[config.mk]
export PLATFORM = ihp-sg13g2
export DESIGN_NAME = spi_slave_phy
export DESIGN_NICKNAME = d
export VERILOG_FILES = /design/src/rtl/spi_slave_phy.sv
export SDC_FILE = /design/constraint.sdc
export NUM_CORES = 1
export LEC_CHECK = 0
export BUFFER_PORTS_ARGS = -buffer_cell sg13g2_buf_2
export CAP_MARGIN = 10
export CORE_MARGIN = 18
export CORE_UTILIZATION = 50
export DETAILED_ROUTE_END_ITERATION = 16
export PLACE_DENSITY = 0.73
export SETUP_SLACK_MARGIN = 0.05
export SLEW_MARGIN = 0
export SYNTH_ARGS = -nofsm -noshare
export SYNTH_HDL_FRONTEND = slang
export SYNTH_SLANG_ARGS = --single-unit
[constraint.sdc]
create_clock -name clk_i -period 4.4 [get_ports clk_i]
set_input_delay 1.1 -clock clk_i [delete_from_list [all_inputs] [get_ports clk_i]]
set_output_delay 1.1 -clock clk_i [all_outputs]
set_load 0.01 [all_outputs]
[src/rtl/spi_slave_phy.sv]
// SPI mode-3 responder PHY. It oversamples the SPI pins in clk_i, deserialises MOSI and serialises MISO from a one-byte holding register.
// Define SPI_SLAVE_PHY_SYNC3_EN to get 3-FF input synchronisers. The default build uses 2-FF synchronisers.
module spi_slave_phy #(
   parameter int                    DATA_WIDTH = 8,
   parameter logic [DATA_WIDTH-1:0] FILL_BYTE  = 8'hFF
) (
   input  logic                  clk_i,
   input  logic                  rst_i,
   input  logic                  spi_clk_i,
   input  logic                  spi_ncs_i,
   input  logic                  spi_mosi_i,
   output logic                  spi_miso_o,
   output logic                  spi_miso_en_o,
   output logic [DATA_WIDTH-1:0] rx_data_o,
   output logic                  rx_valid_o,
   input  logic [DATA_WIDTH-1:0] tx_data_i,
   input  logic                  tx_load_i,
   output logic                  tx_ready_o,
   output logic                  tx_underrun_o,
   output logic                  frame_active_o,
   output logic                  frame_start_o,
   output logic                  frame_end_o
);

`ifdef SPI_SLAVE_PHY_SYNC3_EN
   localparam int SYNC_STAGES = 3;
`else
   localparam int SYNC_STAGES = 2;
`endif
   localparam int CNT_W = $clog2(DATA_WIDTH);
   localparam logic [CNT_W-1:0] LAST_BIT = CNT_W'(DATA_WIDTH - 1);

   typedef enum logic {IDLE = 1'b0, ACTIVE = 1'b1} state_t;

   state_t                  state_q, state_d;
   logic [SYNC_STAGES-1:0]  clk_sync, ncs_sync, mosi_sync;
   logic                    clk_d, ncs_d;
   logic                    clk_s, ncs_s, mosi_s;
   logic                    clk_rise, clk_fall, ncs_rise, ncs_fall;
   logic                    tx_event, rx_event, reload, load_ok;
   logic [CNT_W-1:0]        bit_cnt;
   logic [DATA_WIDTH-1:0]   rx_shift, tx_shift, hold_data;
   logic                    hold_empty;

   // Stages reset high to match an idle bus (clock high, nCS deasserted).
   always_ff @(posedge clk_i or posedge rst_i) begin
      if (rst_i) begin
         clk_sync  <= '1;
         ncs_sync  <= '1;
         mosi_sync <= '1;
         clk_d     <= 1'b1;
         ncs_d     <= 1'b1;
      end else begin
         clk_sync  <= {clk_sync[SYNC_STAGES-2:0], spi_clk_i};
         ncs_sync  <= {ncs_sync[SYNC_STAGES-2:0], spi_ncs_i};
         mosi_sync <= {mosi_sync[SYNC_STAGES-2:0], spi_mosi_i};
         clk_d     <= clk_s;
         ncs_d     <= ncs_s;
      end
   end

   assign clk_s    = clk_sync[SYNC_STAGES-1];
   assign ncs_s    = ncs_sync[SYNC_STAGES-1];
   assign mosi_s   = mosi_sync[SYNC_STAGES-1];
   assign clk_rise = ~clk_d & clk_s;
   assign clk_fall = clk_d & ~clk_s;
   assign ncs_rise = ~ncs_d & ncs_s;
   assign ncs_fall = ncs_d & ~ncs_s;

   // An nCS edge masks any spi_clk edge detected in the same cycle.
   assign tx_event = (state_q == ACTIVE) && !ncs_rise && !ncs_fall && clk_fall;
   assign rx_event = (state_q == ACTIVE) && !ncs_rise && !ncs_fall && clk_rise;
   assign reload   = ((state_q == IDLE) && ncs_fall) || (rx_event && (bit_cnt == LAST_BIT));
   assign load_ok  = tx_load_i && hold_empty;

   always_ff @(posedge clk_i or posedge rst_i) begin
      if (rst_i) state_q <= IDLE;
      else       state_q <= state_d;
   end

   always_comb begin
      state_d = state_q;
      case (state_q)
         IDLE:    if (ncs_fall) state_d = ACTIVE;
         ACTIVE:  if (ncs_rise) state_d = IDLE;
         default: state_d = IDLE;
      endcase
   end

   always_ff @(posedge clk_i or posedge rst_i) begin
      if (rst_i) begin
         spi_miso_o    <= 1'b1;
         spi_miso_en_o <= 1'b0;
         rx_data_o     <= '0;
         rx_valid_o    <= 1'b0;
         tx_underrun_o <= 1'b0;
         frame_start_o <= 1'b0;
         frame_end_o   <= 1'b0;
         bit_cnt       <= '0;
         rx_shift      <= '0;
         tx_shift      <= '0;
         hold_data     <= '0;
         hold_empty    <= 1'b1;
      end else begin
         rx_valid_o    <= 1'b0;
         tx_underrun_o <= 1'b0;
         frame_start_o <= 1'b0;
         frame_end_o   <= 1'b0;

         if ((state_q == IDLE) && ncs_fall) begin
            frame_start_o <= 1'b1;
            bit_cnt       <= '0;
            spi_miso_en_o <= 1'b1;
            spi_miso_o    <= 1'b1;
         end else if ((state_q == ACTIVE) && ncs_rise) begin
            frame_end_o   <= 1'b1;
            spi_miso_en_o <= 1'b0;
            spi_miso_o    <= 1'b1;
            bit_cnt       <= '0;
            rx_shift      <= '0;
         end else if (tx_event) begin
            spi_miso_o <= tx_shift[DATA_WIDTH-1];
            tx_shift   <= {tx_shift[DATA_WIDTH-2:0], 1'b0};
         end else if (rx_event) begin
            rx_shift <= {rx_shift[DATA_WIDTH-2:0], mosi_s};
            bit_cnt  <= bit_cnt + 1'b1;
            if (bit_cnt == LAST_BIT) begin
               bit_cnt    <= '0;
               rx_data_o  <= {rx_shift[DATA_WIDTH-2:0], mosi_s};
               rx_valid_o <= 1'b1;
            end
         end

         // The reload reads the holding register before any same-cycle load.
         if (reload) begin
            tx_shift      <= hold_empty ? FILL_BYTE : hold_data;
            tx_underrun_o <= hold_empty;
            hold_empty    <= 1'b1;
         end
         if (load_ok) begin
            hold_data  <= tx_data_i;
            hold_empty <= 1'b0;
         end
      end
   end

   assign tx_ready_o     = hold_empty;
   assign frame_active_o = (state_q == ACTIVE);

endmodule
# After elaboration in Yosys (flattened, before gate mapping)
# Cells that the tools add are included.
# W data, S select, Z words.
[word_totals]
register_bits = 50
output_inout_bits = 16
input_bits = 14
[classes]
muxes = 32
eq_ne = 5
bitwise_logic = 12
n_reduce_logical = 21
addsub = 1
[ops]
columns = ["cell", "n"]
rows = [
  ["$mux W8", 5],
  ["$mux W7", 3],
  ["$mux W1", 18],
  ["$mux W3", 5],
  ["$logic_and A1 B1 Y1", 8],
  ["$not A1 Y1", 8],
  ["$reduce_bool A2 Y1", 4],
  ["$reduce_and A3 Y1", 2],
  ["$reduce_bool A3 Y1", 2],
  ["$reduce_and A5 Y1", 1],
  ["$and A1 B1 Y1", 4],
  ["$ne A2 B2 Y1 const B", 2],
  ["$add A3 B1 Y3 const B", 1],
  ["$eq A3 B3 Y1 const B", 1],
  ["$ne A3 B1 Y1 const B", 1],
  ["$logic_not A1 Y1", 2],
  ["$ne A2 B1 Y1 const B", 1],
  ["$pmux W1 S2", 1],
  ["$reduce_and A2 Y1", 1],
  ["$logic_or A1 B1 Y1", 1],
]

# Longest topological paths before layout
# Gate-level depths: netlist of the first run.
[logic_depth]
ltp_word = 10
ltp_mapped = 7
depth_no_buf = 5

# Worst setup path after synthesis of the first run
# OpenSTA, ideal clock, no wires.
[synth_path]
path_kind = "in2reg"
startpoint = "input port tx_load_i"
endpoint = "register hold_data[1]"
path_buffers = 1
required_time_ps = 4278
slack_ps = 2780
setup_time_ps = 122
cell_stages = 3
arrival_ps = 1498
path_cell_list = "nand2_1 buf_1 mux2_1"
[synth_via]
elab_chain_cells = 1
[synth_lines]
columns = ["element", "line_no", "source"]
rows = [
  ["from (decl)", "17", "input logic tx_load_i,"],
  ["$logic_and A1 B1 Y1", "74", "assign load_ok = tx_load_i && hold_empty;"],
  ["to (signal assigned)", "141", "hold_data <= tx_data_i;"],
  ["to (decl)", "42", "logic [DATA_WIDTH-1:0] rx_shift, tx_shift, hold_data;"],
]
# No other way between the ends.
# A chain may end at the register's enable or synchronous reset.

==> metrics.md, run 1 <==
| Metric | Value |
|---|---|
| Wl on Metal2 | `3.13 mm` |
| Mapped Cells | `between 150 and 200` |
| Via Count | `~1,400` |
| Leak | `just over 200 nW` |
| Maxcap violations | `0` |
| Die height | `123 um` |
| DIE AREA | `15,100 um^2` |
| GR Util All Layers | `0.0559` |
| Mapped Nets | `190` |
| Clock buffer count from CTS | `9` |
| Routability cong. | `0.488` |
| Setup Total Neg Slack | `0 ns` |
| CTS tree | `built` |
| Final HPWL DP | `between 4 and 5 mm` |
| Num Clock Sinks | `50` |
| Initial antenna violation count | `0` |
| Area Growth Syn to Fin | `11.7%` |
| CP Cell Sequence | `buf_2 > inv_1 > buf_1 > buf_1 > buf_1 > buf_1` |
| Seq/Total Area, Yosys | `0.652` |
| Initial DRC Count | `approximately 130` |
| # resized after CTS | `0` |
| Slew Viols, Final | `0` |
| DR vias/cell | `between 6 and 7` |
| WL final | `approximately 5.7 mm` |
| Final Cycle Share | `0.475` |
| Max IR drop VDD | `approximately 3 mV` |
| Peak Freq | `about 480 MHz` |
| FF+latch count, synth | `50` |
| WL per Instance | `around 25 um` |
| Post-CTS setup buffers | `0` |
| Design Power | `about 1.1 mW` |
| Hold WS | `0.203 ns` |
| Tapcell Cnt | `0` |
| Worst Setup Path Type | `primary input to asynchronous set/reset pin` |
| Post-layout min period | `approximately 2.1 ns` |
| Detail Route Antenna Nets | `0` |
| Worst R2R Start | `ncs_d` |
| Port Buf Inserts | `29` |
| Diode count | `0` |
| Status | `completed` |
| Yosys top cell by area | `dfrbpq_1` |
| Power per Cell Area | `~250 nW/um^2` |
| Core area | `approximately 7000 um^2` |
| # DRC | `0` |
| Clock transition at the registers of the reported paths | `roughly 0.05 ns` |
| Hold WC Path Type | `flip-flop to flip-flop` |
| Die W | `between 100 and 150 um` |
| Share of cells above drive strength 1 | `0.185` |
| CP endpoint | `rx_data_o[5]` |
| Vias in the first global route | `1,490` |
| Setup Skew | `0.00400 ns` |
| First-pass GRT wire length | `9.53 mm` |
| Syn_area_per_cell | `between 20 and 25 um^2` |
| Cts hold-fix bufs | `0` |
| Area contributors post-synth | `dfrbpq_1 (65%), mux2_1 (7.7%), o21ai_1 (3.4%)` |
| Worst skew pair latency | `0.23 ns` |
| Synth unique cells | `29` |
| Cell mode on critical path | `buf_1` |
| Slew HR | `0.898` |
| Unrepaired setup endpoints after global routing | `false` |
| YS warnings | `1` |
| Slew @ Worst Pin | `around 0.26 ns` |
| Pin count of the biggest net entering global routing | `9` |
| Max-fanout violation count | `0` |
| Data arrival, critical path | `around 2.2 ns` |
| Final setup violation count | `0` |
| Initial Util | `0.523` |
| Max clock buf depth | `2` |
| Crit end category | `asynchronous set/reset pin` |
| Crit path from | `rst_i` |
| Number of iterations in the first detailed-routing pass | `4` |
| CP startpoint kind | `primary input` |
| Final-report hold violation count | `0` |
| WP data required | `4.46 ns` |
| Row cnt | `22` |
| Slowest stage cell, crit path | `buf_1` |
| Htree depth | `3` |
| Grt total ovfl | `0` |
| Crit path max fanout | `8` |
| Crit Reg-Reg Endpoint | `tx_shift[1]` |
| Flop-to-flop setup slack | `roughly 3 ns` |
| Reg2Reg Depth | `5` |
| Synth Flop Type | `dfrbpq_1` |
| Metal4 wire length | `139 um` |
| Final nets | `around 240` |
| Yosys top cell area share | `0.652` |
| I/O Pins | `30` |
| Mapped cell area | `3760 um^2` |
| Clock root cell | `buf_4` |
| Crit path largest cell delay | `between 0.2 and 0.25 ns` |
| Min-delay src | `mosi_sync[0]` |
| Filler instances | `roughly 380` |
| Routed length on Metal3 | `between 2 and 2.5 mm` |
-- cells by family (layout without fill, tap and decap cells) --
| family | count (synthesis) | count (layout) | synth area share |
|---|---|---|---|
| AOI/OAI and AO/OA | 27 | 27 | 0.0695 |
| xor gates and xnor gates | 4 | 4 | 0.0155 |
| buffers and inverters | 25 | 76 | 0.0521 |
| DFF | 50 | 50 | 0.652 |
| muxes | 16 | 16 | 0.0773 |
| and+or+nand+nor | 54 | 54 | 0.134 |
-- state kept, by name, indices dropped and copies added, names as in the netlist, 2 cells and up --
| signal | count |
|---|---|
| bit_cnt | 3 |
| clk_sync | 2 |
| hold_data | 8 |
| mosi_sync | 2 |
| ncs_sync | 2 |
| rx_data_o | 8 |
| rx_shift | 7 |
| tx_shift | 8 |
-- synthesized netlist by cell type, drive strengths merged (2+ instances only) --
cell and count:
nand3b 2, xnor2 3, o21ai 14, a22oi 2, inv 16, nand2b 7, dfrbpq 50, a21oi 8
nand4 4, a21o 2, or3 4, nand2 14, nor4 4, nor2 8, mux2 16, buf 9
nand3 6
-- power breakdown --
part	switching [mW]	internal (mW)
clock	0.0970	0.0794
combinational	0.0658	0.0705
sequential	0.0290	0.726
-- layout by cell type (no fill, tap or decap), drive strengths merged --
cell    synthesis  final
and4            1      1
o21ai          14     14
a21o            2      2
nor2b           1      1
a22oi           2      2
nand4           4      4
nand3b          2      2
xnor2           3      3
nor4            4      4
nor2            8      8
a221oi          1      1
or2             1      1
mux2           16     16
and2            1      1
a21oi           8      8
dfrbpq         50     50
nand3           6      6
or3             4      4
inv            16     22
xor2            1      1
buf             9     54
nand2b          7      7
nor3            1      1
nand2          14     14
-- worst min path at each step --
stage	endpoint	cells past startpoint
6_report	mosi_sync[1]	0
5_1_grt	mosi_sync[1]	0
4_1_cts	mosi_sync[1]	0
3_3_place_gp	mosi_sync[1]	0
3_5_place_dp	mosi_sync[1]	0
2_1_floorplan	clk_sync[1]	0
-- worst max-delay path, delay by kind of cell --
family,cells,cell delay (ns)
buf+inv,6,1.05
-- cell type report --
type                            instances  area, um^2  area share
Timing Repair Buffer                   45         379      0.0904
Clock buffer                            9         131      0.0311
Clock inverter                          6        32.7     0.00778
Sequential cell                        50        2450       0.584
Multi-Input combinational cell        101        1110       0.265
Inverter                               16        92.5      0.0220
-- metal layers --
layer,up-vias,track usage,part of all wire
Metal5,-,0,0
Metal4,0,0.00154,0.024
Metal3,33,0.0807,0.43
Metal2,631,0.151,0.55
Metal1,733,-,-
-- per-stage QoR --
stage,area (um^2),std cells,util,setup slack [ns]
floorplan,3760,176,-,2.22
global placement,4030,212,0.561,2.10
finish,4200,227,0.584,2.31
global route,4200,227,0.584,2.23
detailed placement,4030,212,0.561,2.04
CTS,4200,227,0.584,2.29
Power figures use the tool's default switching activity.
==> run 2: changes to the inputs <==
--- a/config.mk
+++ b/config.mk
@@ -5,12 +5,13 @@
 export SDC_FILE = /design/constraint.sdc
 export NUM_CORES = 1
 export LEC_CHECK = 0
+export ABC_AREA = 1
 export BUFFER_PORTS_ARGS = -buffer_cell sg13g2_buf_2
 export CAP_MARGIN = 10
 export CORE_MARGIN = 18
 export CORE_UTILIZATION = 50
 export DETAILED_ROUTE_END_ITERATION = 16
-export PLACE_DENSITY = 0.73
+export PLACE_DENSITY = 0.76
 export SETUP_SLACK_MARGIN = 0.05
 export SLEW_MARGIN = 0
 export SYNTH_ARGS = -nofsm -noshare
==> constraint.sdc (replaced) <==
create_clock -name clk_i -period 1.9 [get_ports clk_i]
set_input_delay 0.475 -clock clk_i [delete_from_list [all_inputs] [get_ports clk_i]]
set_output_delay 0.475 -clock clk_i [all_outputs]
set_load 0.01 [all_outputs]
==> run 2 against run 1 <==
Largest power group unchanged. Via count down 2.6%. Critical endpoint is now hold_data[6]. Sequential power up 130%. Count of clock-buffer cells in the layout unchanged. Power up 130%. Clock skew about the same. Cell area up 0.43%. Register-to-register slack worse by 2.2 ns. Non-clock buffer count up 1. Combinational power up 98%. Sequential share of layout area down 0.25 points.
==> metrics.md, run 2 <==
| Metric | Value |
|---|---|
| Hold depth | `0` |
| Pin count of the biggest net entering global routing | `9` |
| Yosys top cell by area | `dfrbpq_1` |
| Reg2Reg Depth | `9` |
| Initial DRC Count | `a little under 90` |
| Final Cycle Share | `0.629` |
| Commonest non-fill, non-tap cells in the layout | `dfrbpq_1 (50), nand2_1 (34), buf_2 (29), inv_1 (22), a21oi_1 (17)` |
| Crit path largest cell delay | `about 0.24 ns` |
| Setup Total Neg Slack | `0 ns` |
| Share of cells above drive strength 1 | `0.206` |
| Worst skew pair latency | `between 0.2 and 0.25 ns` |
| Port Buf Inserts | `29` |
| Vias in the first global route | `~1,400` |
| I/O Pins | `30` |
| GR Util All Layers | `0.0554` |
| CP Cell Sequence | `buf_2 > inv_1 > buf_8 > buf_1 > buf_1` |
| Setup Skew | `approximately 0.0039 ns` |
| Placed Area | `around 4000 um^2` |
| Post-layout min period | `1.19 ns` |
| Post-CTS setup buffers | `0` |
| First-pass GRT wire length | `8.83 mm` |
| Worst R2R Start | `bit_cnt[0]` |
| Slowest stage cell, crit path | `buf_1` |
| DR vias/cell | `roughly 5.5` |
| Synth Flop Type | `dfrbpq_1` |
| Yosys top cell area share | `0.660` |
| Data arrival, critical path | `~1.3 ns` |
| Num Clock Sinks | `50` |
| Initial antenna violation count | `0` |
| Max IR drop VDD | `approximately 3.3 mV` |
| Area Growth Syn to Fin | `13.6%` |
| Largest regs | `hold_data (8), rx_data_o (8), tx_shift (8)` |
| Peak Freq | `between 800 and 900 MHz` |
| Crit path max fanout | `8` |
| Power per Cell Area | `about 570 nW/um^2` |
| Detail Route Antenna Nets | `0` |
| Most frequent cells after synthesis | `dfrbpq_1 (50), nand2_1 (34), a21oi_1 (17)` |
| Design Power | `between 2 and 2.5 mW` |
| Worst slack, placed | `about 0.43 ns` |
| Grt total ovfl | `0` |
| Number of iterations in the first detailed-routing pass | `4` |
| Hold WC Path Type | `flip-flop to flip-flop` |
| Count leader, synth | `dfrbpq_1` |
| Leading cell type in the layout, fill and taps excluded | `dfrbpq_1` |
| Min-delay src | `clk_sync[0]` |
| Clock transition at the registers of the reported paths | `~0.05 ns` |
| Worst Setup Path Type | `primary input to asynchronous set/reset pin` |
| Cell area after layout | `approximately 4200 um^2` |
| Clock root cell | `buf_4` |
| Htree depth | `3` |
| Die W | `122 um` |
| Initial Util | `0.522` |
| WP data required | `about 2 ns` |
| Hold Path Sink | `clk_sync[1]` |
| # DRC | `0` |
| Area contributors post-synth | `dfrbpq_1 (66%), nand2_1 (6.7%), mux2_1 (4.4%)` |
| Diode count | `0` |
| Synth unique cells | `20` |
| DIE AREA | `~15,000 um^2` |
| Mapped Nets | `206` |
| Mapped Cells | `approximately 190` |
| Slew HR | `0.888` |
| Final-report hold violation count | `0` |
| Final WS setup | `0.706 ns` |
| Flop-to-flop setup slack | `0.76 ns` |
| Dpl cells | `about 230` |
| Routability cong. | `approximately 0.47` |
| Mapped cell area | `approximately 3700 um^2` |
| Status | `completed` |
| Cts hold-fix bufs | `0` |
| Non-Filler Instances | `247` |
| Row cnt | `22` |
| Die height | `roughly 120 um` |
| Crit end category | `asynchronous set/reset pin` |
| Slew Viols, Final | `0` |
| Cell mode on critical path | `buf_1` |
| CP Buf/Inv Count | `5` |
| Seq/Total Area, Yosys | `0.660` |
| Tapcell Cnt | `0` |
| Top delay family on crit path | `buffers and inverters` |
| Leak | `203 nW` |
| Final nets | `~260` |
| Crit Reg-Reg Endpoint | `tx_shift[1]` |
| Syn_area_per_cell | `~19 um^2` |
| CP startpoint kind | `primary input` |
| WL per Instance | `~22 um` |
| YS warnings | `1` |
| WL final | `about 5.4 mm` |
| Clock buffer count from CTS | `9` |
| Final HPWL DP | `approximately 4.2 mm` |
| Maxcap violations | `0` |
| Max-fanout violation count | `0` |
| # resized after CTS | `0` |
| Via Count | `about 1,400` |
| Max clock buf depth | `2` |
| Core area | `around 7100 um^2` |
| Unrepaired setup endpoints after global routing | `false` |
| Final setup violation count | `0` |
| FF+latch count, synth | `50` |
| CTS tree | `built` |
| Slew @ Worst Pin | `~0.28 ns` |
run 2: cell count changes after synthesis, sizes merged, moves of 5 or more:
cell / delta
a21oi: +10
inv: +6
mux2: -7
nand2: +22
nor2: +5
nor2b: +9
run 2: worst max path at each step:
stage               startpoint  slack [ns]           end  cells after the start
floorplan                rst_i        0.34    bit_cnt[0]                      1
finish                   rst_i        0.71  hold_data[6]                      5
detailed placement       rst_i        0.43  hold_data[3]                      5
global route        bit_cnt[0]        0.62   tx_shift[1]                      9
CTS                      rst_i        0.68  hold_data[4]                      5
global placement         rst_i        0.67  rx_data_o[2]                      4
run 2: metrics by stage:
step           hold WS, ns  utilization
6_report             0.196        0.593
5_1_grt              0.206        0.593
2_1_floorplan        0.184            -
3_3_place_gp         0.185        0.569
4_1_cts              0.199        0.593
3_5_place_dp         0.186        0.570
run 2: cell type report:
type / instances / area (um^2)
timing repair buffer: 46 / 403
clock inverter: 6 / 32.7
sequential: 50 / 2450
clock buffer: 9 / 131
inverter: 22 / 131
fill: 375 / 2890
multi-input combinational: 114 / 1070
run 2: kinds of logic after synthesis:
family	after synthesis	synth area share
compound gates	31	0.0783
buf+inv	28	0.0514
simple gates	74	0.166
flops	50	0.660
mux	9	0.0440
run 2: where the power goes:
part | internal (mW) | switching (mW)
registers | 1.66 | 0.0656
logic | 0.130 | 0.139
clock network | 0.184 | 0.223
total | 1.98 | 0.427
run 2: layer usage:
metal | wire length (um) | track usage
Metal5 | 0 | 0
Metal4 | 53 | 0
Metal3 | 2310 | 0.0820
Metal2 | 3020 | 0.147
==> run 3: changes to the inputs <==
--- a/config.mk
+++ b/config.mk
@@ -11,7 +11,7 @@
 export CORE_MARGIN = 18
 export CORE_UTILIZATION = 50
 export DETAILED_ROUTE_END_ITERATION = 16
-export PLACE_DENSITY = 0.76
+export PLACE_DENSITY = 0.74
 export SETUP_SLACK_MARGIN = 0.05
 export SLEW_MARGIN = 0
 export SYNTH_ARGS = -nofsm -noshare
==> constraint.sdc (replaced) <==
create_clock -name clk_i -period 1.1 [get_ports clk_i]
set_input_delay 0.275 -clock clk_i [delete_from_list [all_inputs] [get_ports clk_i]]
set_output_delay 0.275 -clock clk_i [all_outputs]
set_load 0.01 [all_outputs]
==> run 3 against run 2 <==
Final cell count grew 4.0%. Combinational power grew 78%. Die area is the same. Power grew 72%. Largest power group unchanged.
==> metrics.md, run 3 (same netlist as run 2, synthesis figures left out) <==
| Metric | Value |
|---|---|
| Status | `completed` |
| Routed length on Metal3 | `2.28 mm` |
| Metal4 wire length | `slightly above 100 um` |
| Largest regs | `hold_data (8), rx_data_o (8), tx_shift (8)` |
| Share of cells above drive strength 1 | `0.249` |
| Final-report hold violation count | `0` |
| WL final | `around 5.2 mm` |
| Die W | `roughly 120 um` |
| Vias in the first global route | `about 1,400` |
| Worst skew pair latency | `roughly 0.23 ns` |
| Setup Total Neg Slack | `0 ns` |
| Cell mode on critical path | `nand2_1` |
| Max-fanout violation count | `0` |
| Data arrival, critical path | `1.08 ns` |
| Hold WC Path Type | `primary input to flip-flop` |
| Post-layout min period | `between 0.9 and 1 ns` |
| WP depth | `8` |
| Htree depth | `3` |
| Pin count of the biggest net entering global routing | `9` |
| Max IR drop VDD | `just over 7 mV` |
| CP Cell Sequence | `nand2_1 > nor2b_1 > nand4_1 > buf_2 > nand2_2 > buf_1 > a21oi_1 > nand2_1` |
| CP Buf/Inv Count | `2` |
| Num Clock Sinks | `50` |
| Number of iterations in the first detailed-routing pass | `4` |
| Initial antenna violation count | `0` |
| Routability cong. | `a little under 0.5` |
| Final nets | `approximately 270` |
| GR Util All Layers | `0.0517` |
| Worst Setup Path Type | `flip-flop to flip-flop` |
| Leading cell type in the layout, fill and taps excluded | `dfrbpq_1` |
| Commonest non-fill, non-tap cells in the layout | `dfrbpq_1 (47), nand2_1 (34), buf_2 (34), inv_1 (20), buf_1 (19)` |
| CP startpoint kind | `flip-flop` |
| Crit path max fanout | `7` |
| Slew Viols, Final | `0` |
| Leak | `around 200 nW` |
| Diode count | `0` |
| Unrepaired setup endpoints after global routing | `false` |
| Final WS setup | `about 0.12 ns` |
| Initial DRC Count | `98` |
| Clock buffer count from CTS | `9` |
| Top delay family on crit path | `simple AND/OR/NAND/NOR gates` |
| First-pass GRT wire length | `between 8 and 9 mm` |
| Maxcap violations | `0` |
| Layout Utilization | `0.609` |
| Final setup violation count | `0` |
| Final Cycle Share | `0.886` |
| Area Growth Syn to Fin | `16.6%` |
| Slew HR | `0.883` |
| Setup Skew | `0.00168 ns` |
| Core area | `7110 um^2` |
| Final HPWL DP | `about 3.9 mm` |
| I/O Pins | `30` |
| Non-Filler Instances | `257` |
| Tapcell Cnt | `0` |
| DR vias/cell | `between 5 and 6` |
| Wl on Metal2 | `roughly 2.8 mm` |
| Slowest stage cell, crit path | `dfrbpq_1` |
| Worst slack, placed | `about 0.062 ns` |
| Peak Freq | `between 1000 and 1500 MHz` |
| Grt total ovfl | `0` |
| CTS tree | `built` |
| Row cnt | `22` |
| WL per Instance | `just over 20 um` |
| Max clock buf depth | `2` |
| Initial Util | `0.522` |
| Crit end category | `flip-flop` |
| Port Buf Inserts | `29` |
| Hold depth | `2` |
| Crit path largest cell delay | `~0.21 ns` |
| Reg2Reg Depth | `8` |
| Slew @ Worst Pin | `roughly 0.3 ns` |
| Die height | `between 100 and 150 um` |
| Via Count | `about 1,400` |
| WP data required | `1.21 ns` |
| # DRC | `0` |
| Detail Route Antenna Nets | `0` |
| Power per Cell Area | `958 nW/um^2` |
| Dpl cells | `234` |
| Clock transition at the registers of the reported paths | `~0.05 ns` |
| Clock root cell | `buf_4` |
| Design Power | `between 4 and 5 mW` |
| DIE AREA | `~15,000 um^2` |
-- run 3: cell types whose count changed in the layout (fill, tap and decap cells not counted), moves of 2 or more --
cell / previous run / this run
inv_2: 6 / 8
inv_1: 22 / 20
dfrbpq_2: 0 / 3
dfrbpq_1: 50 / 47
buf_4: 9 / 11
buf_1: 16 / 19
buf_2: 29 / 34
-- run 3: final cells by class --
cell class / instances / area (um^2)
flip-flops and latches: 50 / 2450
inverters: 22 / 134
multi-input cells: 114 / 1070
fillers: 366 / 2780
clock inverters: 6 / 32.7
clock buffers: 9 / 131
repair buffers: 56 / 499
-- run 3: worst paths after layout --
| path | to | slack, ns | from |
|---|---|---|---|
| max | tx_shift[2] | 0.12 | bit_cnt[1] |
| min reg2reg | ncs_sync[1] | 0.20 | ncs_sync[0] |
| max reg2reg | tx_shift[2] | 0.12 | bit_cnt[1] |
| min in group asynchronous | hold_data[7] | 0.30 | rst_i |
| max in group asynchronous | mosi_sync[1] | 0.50 | rst_i |
| min | clk_sync[0] | 0.15 | spi_clk_i |
-- run 3: stage by stage --
stage / cell area [um^2] / hold WS (ns)
2_1_floorplan: 3710 / 0.184
3_3_place_gp: 4080 / 0.185
3_5_place_dp: 4080 / 0.186
4_1_cts: 4250 / 0.133
5_1_grt: 4320 / 0.118
6_report: 4320 / 0.147
-- run 3: layer usage --
metal | track usage | share of wire
Metal2 | 0.134 | 0.54
Metal3 | 0.0790 | 0.44
Metal4 | 0 | 0.020
Metal5 | 0 | 0
-- run 3: repair_timing --
action | in CTS | in global routing
hold buffers | 0 | 0
resized for setup | 1 | 6
pin swaps | 0 | 2
setup buffers | 0 | 8
setup endpoints to repair | 6 | 22
-- run 3: power breakdown --
| part | total, mW | switching, mW | internal (mW) |
|---|---|---|---|
| clock network | 0.687 | 0.369 | 0.317 |
| registers | 2.98 | 0.102 | 2.88 |
| logic | 0.479 | 0.244 | 0.234 |
| total | 4.14 | 0.716 | 3.43 |
